[src/rtl/scpad_tail_q.sv]
// Scratchpad response tail queue: splits one response stream into per-destination FIFOs.
// Each destination's FIFO drains independently, and out-of-range sources are dropped and flagged.
module scpad_tail_q #(
    parameter int                        SCPAD_ID_WIDTH = 4,
    parameter logic [SCPAD_ID_WIDTH-1:0] IDX            = '0,
    parameter int                        NUM_SRC        = 2,
    parameter int                        DEPTH          = 4,
    parameter int                        DATA_W         = 256,
    localparam int                       SRC_W          = (NUM_SRC > 2) ? $clog2(NUM_SRC) : 1,
    localparam int                       CNT_W          = $clog2(DEPTH) + 1
) (
    input  logic                        clk,
    input  logic                        rst,
    input  logic                        in_valid,
    input  logic                        in_write,
    input  logic [SRC_W-1:0]            in_src,
    input  logic [DATA_W-1:0]           in_rdata,
    output logic                        in_ready,
    output logic [NUM_SRC-1:0]          out_valid,
    output logic [NUM_SRC-1:0]          out_write,
    output logic [NUM_SRC*DATA_W-1:0]   out_rdata,
    input  logic [NUM_SRC-1:0]          out_ready,
    output logic [NUM_SRC*CNT_W-1:0]    occ,
    output logic                        err_bad_src,
    output logic [SCPAD_ID_WIDTH-1:0]   err_idx
);

    localparam int PTR_W = $clog2(DEPTH);

    typedef struct packed {
        logic              write;
        logic [DATA_W-1:0] rdata;
    } entry_t;

    entry_t            mem_q    [NUM_SRC][DEPTH];
    entry_t            mem_d    [NUM_SRC][DEPTH];
    logic [PTR_W-1:0]  wr_ptr_q [NUM_SRC];
    logic [PTR_W-1:0]  wr_ptr_d [NUM_SRC];
    logic [PTR_W-1:0]  rd_ptr_q [NUM_SRC];
    logic [PTR_W-1:0]  rd_ptr_d [NUM_SRC];
    logic [CNT_W-1:0]  occ_q    [NUM_SRC];
    logic [CNT_W-1:0]  occ_d    [NUM_SRC];
    logic              err_bad_src_q;
    logic              err_bad_src_d;

    logic               src_bad;
    logic               push;
    logic [NUM_SRC-1:0] full;
    logic [NUM_SRC-1:0] push_s;
    logic [NUM_SRC-1:0] pop_s;
    entry_t             in_entry;

    assign err_idx = IDX;

    // in_ready looks only at occupancy, never at out_ready, so a full FIFO stays closed even while it pops.
    always_comb begin
        // NOTE: every combinational output gets a default first so no path leaves it unassigned (no latch).
        src_bad  = int'(in_src) >= NUM_SRC;
        in_ready = 1'b0;
        for (int s = 0; s < NUM_SRC; s++) begin
            full[s] = (occ_q[s] == CNT_W'(DEPTH));
        end
        if (!rst) begin
            in_ready = src_bad ? 1'b1 : !full[in_src];
        end
        push     = in_valid && in_ready && !src_bad;
        in_entry = '{write: in_write, rdata: in_write ? '0 : in_rdata};
    end

    always_comb begin
        mem_d         = mem_q;
        err_bad_src_d = err_bad_src_q | (in_valid & in_ready & src_bad);
        for (int s = 0; s < NUM_SRC; s++) begin
            push_s[s]   = push && (in_src == SRC_W'(s));
            pop_s[s]    = (occ_q[s] != '0) && out_ready[s];
            wr_ptr_d[s] = wr_ptr_q[s] + PTR_W'(push_s[s]);
            rd_ptr_d[s] = rd_ptr_q[s] + PTR_W'(pop_s[s]);
            occ_d[s]    = occ_q[s] + CNT_W'(push_s[s]) - CNT_W'(pop_s[s]);
            if (push_s[s]) begin
                mem_d[s][wr_ptr_q[s]] = in_entry;
            end
        end
    end

    // Head outputs are forced to zero when empty, so stale storage never leaks out.
    always_comb begin
        out_valid = '0;
        out_write = '0;
        out_rdata = '0;
        occ       = '0;
        for (int s = 0; s < NUM_SRC; s++) begin
            out_valid[s] = (occ_q[s] != '0);
            if (out_valid[s]) begin
                out_write[s]                  = mem_q[s][rd_ptr_q[s]].write;
                out_rdata[s*DATA_W +: DATA_W] = mem_q[s][rd_ptr_q[s]].rdata;
            end
            occ[s*CNT_W +: CNT_W] = occ_q[s];
        end
    end

    assign err_bad_src = err_bad_src_q;

    always_ff @(posedge clk) begin
        // NOTE: state registers use non-blocking assignments so every flop samples pre-edge values.
        if (rst) begin
            for (int s = 0; s < NUM_SRC; s++) begin
                wr_ptr_q[s] <= '0;
                rd_ptr_q[s] <= '0;
                occ_q[s]    <= '0;
            end
            err_bad_src_q <= 1'b0;
        end else begin
            wr_ptr_q      <= wr_ptr_d;
            rd_ptr_q      <= rd_ptr_d;
            occ_q         <= occ_d;
            err_bad_src_q <= err_bad_src_d;
        end
    end

    // NOTE: storage is not reset; entries are only visible through occ, which is reset.
    always_ff @(posedge clk) begin
        mem_q <= mem_d;
    end

endmodule

[config.mk]
export PLATFORM = ihp-sg13g2
export DESIGN_NAME = scpad_tail_q
export DESIGN_NICKNAME = d
export VERILOG_FILES = /design/src/rtl/scpad_tail_q.sv
export SDC_FILE = /design/constraint.sdc
export NUM_CORES = 2
export LEC_CHECK = 0
export ABC_AREA = 0
export CORE_ASPECT_RATIO = 1.4
export CORE_UTILIZATION = 59
export CTS_CLUSTER_DIAMETER = 80
export DETAILED_ROUTE_END_ITERATION = 10
export DONT_BUFFER_PORTS = 1
export PLACE_DENSITY = 0.87
export REMOVE_ABC_BUFFERS = 1
export SLEW_MARGIN = 20
export SYNTH_ARGS = -nofsm -noshare
export SYNTH_HDL_FRONTEND = slang
export SYNTH_SLANG_ARGS = --single-unit
[constraint.sdc]
create_clock -name clk -period 1.7 [get_ports clk]
set_clock_uncertainty 0.05 [all_clocks]
set_input_delay 0.17 -clock clk [delete_from_list [all_inputs] [get_ports clk]]
set_output_delay 0.17 -clock clk [all_outputs]
set_load 0.01 [all_outputs]
Word level (Yosys, flattened, before mapping):

Cells that the tools add are included.
W data, S select, Z words.

* word-level logic and storage cells: 74
* output and inout bits: 528
* flip-flop bits (word level): 2070
* input bits: 263

* reduce and logical (&&, ||, !) cells: 10
* $lt $le $gt $ge: 7
* equal/unequal tests: 2
* bitwise logic cells: 5
* add/subtract/negate cells: 8
* muxes and demuxes: 20

Operators with widths (number)
* $bwmux W1028: 2
* $mux W257: 6
* $bmux W257 S2: 2
* $demux W257 S2: 2
* $mux W256: 3
* $ge A3 B3 Y1 const B: 4
* $not A2 Y3: 4
* $add A2 B1 Y2: 4
* $logic_and A1 B1 Y1: 7
* $add A3 B1 Y3: 2
* $eq A3 B3 Y1 const B: 2
* $lt A3 B1 Y1 const B: 2
* $reduce_bool A3 Y1: 2
* $sub A3 B1 Y3: 2
* $mux W1: 5
* $lt A1 B2 Y1 const B: 1
* $logic_not A1 Y1: 1
* $not A1 Y1: 1

Depth between registers and ports, before layout:

* word-level depth: 9
* gate-level depth with buffers: 10
* depth with buffers taken out: 4

Worst setup path before layout:

No wires, ideal clock.

* kind: input port to flip-flop
* from: in rst
* to: reg mem_q[786] (netlist bit)
* data arrival time: 1124 ps
* path buffers: 6
* setup slack: 403 ps
* stages: 10
* required time: 1528 ps
* library setup time: 122 ps
* cell sequence: buf_16 > nand3b_1 > buf_4 > a21o_1 > buf_4 > nor3_2 > buf_8 > buf_16 > buf_16 > mux2_1

* word-level cells in the longest chain between the ends: 3

Ends and longest elaborated chain
* start, declared: line 13 `input logic rst,`
* $mux W1: line 63 `if (!rst) begin`
* $logic_and A1 B1 Y1: line 66 `push = in_valid && in_ready && !src_bad;`
* $logic_and A1 B1 Y1: line 74 `push_s[s] = push && (in_src == SRC_W'(s));`
* end signal, assigned: line 122 `mem_q <= mem_d;`
* end, declared: line 35 `entry_t mem_q [NUM_SRC][DEPTH];`

Every way passes these cells.
A chain may end at the register's enable or synchronous reset.

Worst setup path after layout:

* from: reg occ_q (netlist bit occ[4])
* to: out out_rdata[494]

* word-level cells in the longest chain between the ends: 2

Ends and longest elaborated chain
* start, declared: line 41 `logic [CNT_W-1:0] occ_q [NUM_SRC];`
* start signal, assigned by index: line 109 `occ_q[s] <= '0;`
* start signal, assigned: line 115 `occ_q <= occ_d;`
* $reduce_bool A3 Y1: line 92 `out_valid[s] = (occ_q[s] != '0);`
* $mux W256: line 93 `if (out_valid[s]) begin`
* end, declared: line 21 `output logic [NUM_SRC*DATA_W-1:0] out_rdata,`

Every way passes these cells.

==> qor.csv <==
stage;metric;value;unit
sta;setup_tns;-68.65;ns
clocking;h-tree-depth;6;
setup_path;path_max_fanout;5;
synthesis;ys_ff_latch;2070;
sta;report.final.hold_viol_count;0;
setup_path;crit_path_top_delay_cell;or3_2;
synthesis;synthesis.area;178000;um^2
sta;fmax;513;MHz
run_status;violations;fanout limit, setup timing;
drt;routed_wl;474000;um
clocking;cts_tree;built;
sta;tightest_slew;0.805;ns
synthesis;yosysUniqueCellTypes;35;
setup_path;cp_slowest_stage_delay;0.26;ns
die;die_h;685;um
final_layout;nets;9604;
setup_path;cpLargestDelayFamily;buffers and inverters;
pwr;power.leakage;7280;nW
clocking;path_clk_slew;0.03;ns
clocking;clk_latency;0.45;ns
drt;via_per_inst;7.28;
drt;ant_nets;0;
setup_path;cp_common_cell;buf_16;
grt;grt_antenna_before_repair;4;
final_layout;drive_gt1_frac;0.159;
grt;grt_usage;0.155;
final_layout;final_cell_mix;tiehi, dfrbpq_1, mux2_1;
synthesis;avgSynthCellArea;28.6;um^2
sta;period_minus_slack;1.95;ns
die;pin_count;791;
run_status;status;finished, violations left;
setup_path;cp.required;1.48;ns
sta;final.period_utilization;1.15;
die;start_util;0.594;
sta;rsz0062_at_grt;yes;
clocking;clockBufferDepth;4;
pwr;power.density;590;nW/um^2
setup_path;critPathBufInv;9;
synthesis;synth.area.top_cells;dfrbpq_1, mux2_1, mux4_1;
grt;gr-total-overflow;0;
drt;wl_per_cell;50.6;um
synthesis;synth_top_cell_area_share;0.569;
placed_design;gp_congestion;0.558;
setup_path;arrival;1.73;ns
die;core_area;300000;um^2
placed_design;io_buffers;0;
job;maxCapViolCount;0;
worst_hold_path;holdCritPathClass;primary input to flop;
synthesis;yosysWarningCount;1;
clocking;cts_root_buffer;buf_16;
synthesis;synth.largest_area_cell;dfrbpq_1;
final_layout;fill_cells;9327;
final_layout;syn2layout_area_growth;24.5;%
die;die_w;500;um
setup_path;cp-start-kind;flop;
placed_design;hpwl;267000;um
sta;setup_violations;889;
die;dieArea;342000;um^2
drt;vias;68200;
setup_path;endpoint_kind;output port;
synthesis;synth_seq_area_share;0.569;
drt;first_pass_iters;5;
setup_path;worstPathCellList;or3_2, buf_16, buf_16, buf_16, buf_16, buf_16, buf_16, buf_2, buf_16, buf_16, and2_2;
clocking;cts_buffers;343;
clocking;cts_sinks;2070;
grt;grt_pass1_vias;65700;
sta;relSlewSlack;0.679;
die;taps;0;
sta;setup_slack;-0.251;ns
die;rows;171;
grt;grt_max_degree;259;
drt;drt_iter0_drc;6735;
final_layout;final_common_cell;tiehi;
synthesis;syn_inst;6229;
pwr;vdd_drop_max;10500;uV
grt;grt_pass1_wl;604000;um
pwr;p_total;131;mW
drt;drc;0;
sta;slew_violations;0;
setup_path;criticalPathCategory;flop to output port;
sta;fanout_violations;3;
-- cells in the mapped netlist --
| master | n |
|---|---|
| and2_1 | 517 |
| tielo | 1 |
| mux2_1 | 2056 |
| xnor2_1 | 2 |
| mux4_1 | 514 |
| nand3_1 | 4 |
| nand2_1 | 4 |
| o21ai_1 | 7 |
| a221oi_1 | 2 |
| buf_1 | 313 |
| and3_1 | 1 |
| dfrbpq_1 | 2070 |
| buf_4 | 15 |
| a22oi_1 | 1 |
| nor2_1 | 10 |
| nor4_1 | 2 |
| inv_1 | 5 |
| xor2_1 | 5 |
| and4_1 | 1 |
| nand4_1 | 1 |
| nor3_2 | 6 |
| nand3b_1 | 3 |
| nand2b_1 | 5 |
| nor2_2 | 2 |
| tiehi | 1 |
| buf_16 | 114 |
| nor3_1 | 1 |
| buf_8 | 122 |
| buf_2 | 168 |
| a21o_1 | 1 |
| a21oi_1 | 10 |
| nor4_2 | 2 |
| nor2b_1 | 257 |
| nor2b_2 | 1 |
| or3_1 | 5 |
-- worst paths after layout --
path	start	end	slack [ns]	depth (start not counted)
worst min-delay path	in_rdata[76]	mem_q[590]	0.14	3
worst min register to register	mem_q[195]	mem_q[195]	0.26	1
worst max-delay path	occ[4]	out_rdata[494]	-0.25	11
worst max register to register	occ[4]	mem_q[352]	-0.12	11
-- metal layers --
layer	up-vias	track usage	wire (um)
Metal4	45	0.0160	46600
Metal3	4426	0.208	173000
Metal1	28800	-	-
Metal2	35000	0.414	254000
Metal5	-	0.000286	399
-- worst reg2reg max path, stage by stage (launching register included) --
cell and delay [ns]:
dfrbpq_1 0.20, buf_2 0.10, buf_8 0.09, nor2_2 0.05
a21o_2 0.20, nor3_2 0.15, buf_1 0.11, buf_1 0.10
buf_8 0.10, buf_2 0.14, buf_1 0.20, mux2_1 0.21
-- area by class of cell --
| class | count | area [um^2] | share of cell area |
|---|---|---|---|
| tie cells | 2075 | 15100 | 0.0679 |
| multi-input cells | 3420 | 65600 | 0.295 |
| clock buffers | 365 | 16500 | 0.0745 |
| inverters | 5 | 27.2 | 0.000123 |
| diodes | 5 | 27.2 | 0.000123 |
| repair buffers | 1426 | 23300 | 0.105 |
| flip-flops and latches | 2070 | 101000 | 0.457 |
| clock inverters | 3 | 21.8 | 0.0000981 |
-- power breakdown --
group          switching, mW  internal (mW)
clock network           16.4           31.2
registers               1.91           71.3
logic                   4.60           5.52
total                   22.9            108
-- what timing repair did --
action / in CTS / in global routing
gates cloned: 0 / 0
hold endpoints to repair: 1993 / 4
pin swaps: 37 / 34
setup buffers: 77 / 91
setup endpoints to repair: 737 / 2436
hold buffers: 264 / 2
gates resized for setup: 658 / 407
-- through the flow --
step	util	cell area, um^2	cells	setup slack, ns	hold WS (ns)
floorplan	-	181000	7570	-7.80	0.173
global placement	0.641	192000	8567	-0.0497	0.189
detailed placement	0.642	193000	8575	-0.233	0.185
CTS	0.727	218000	9283	-0.377	0.00475
global route	0.740	222000	9365	-0.452	0.0332
finish	0.740	222000	9369	-0.251	0.136
-- flip-flops by register name, summed over array words and instances, names as in the netlist --
signal	cells
wr_ptr_q	4
mem_q	2056
rd_ptr_q	4
occ	6
-- cell families after synthesis --
logic type,after synthesis,share of synthesized area
xor+xnor,7,0.000570
other cells,2,0.0000814
flops,2070,0.569
mux,2570,0.319
simple gates,822,0.0424
buf+inv,737,0.0678
compound gates,21,0.00116
Note: power is estimated with default switching activity, not from simulation.
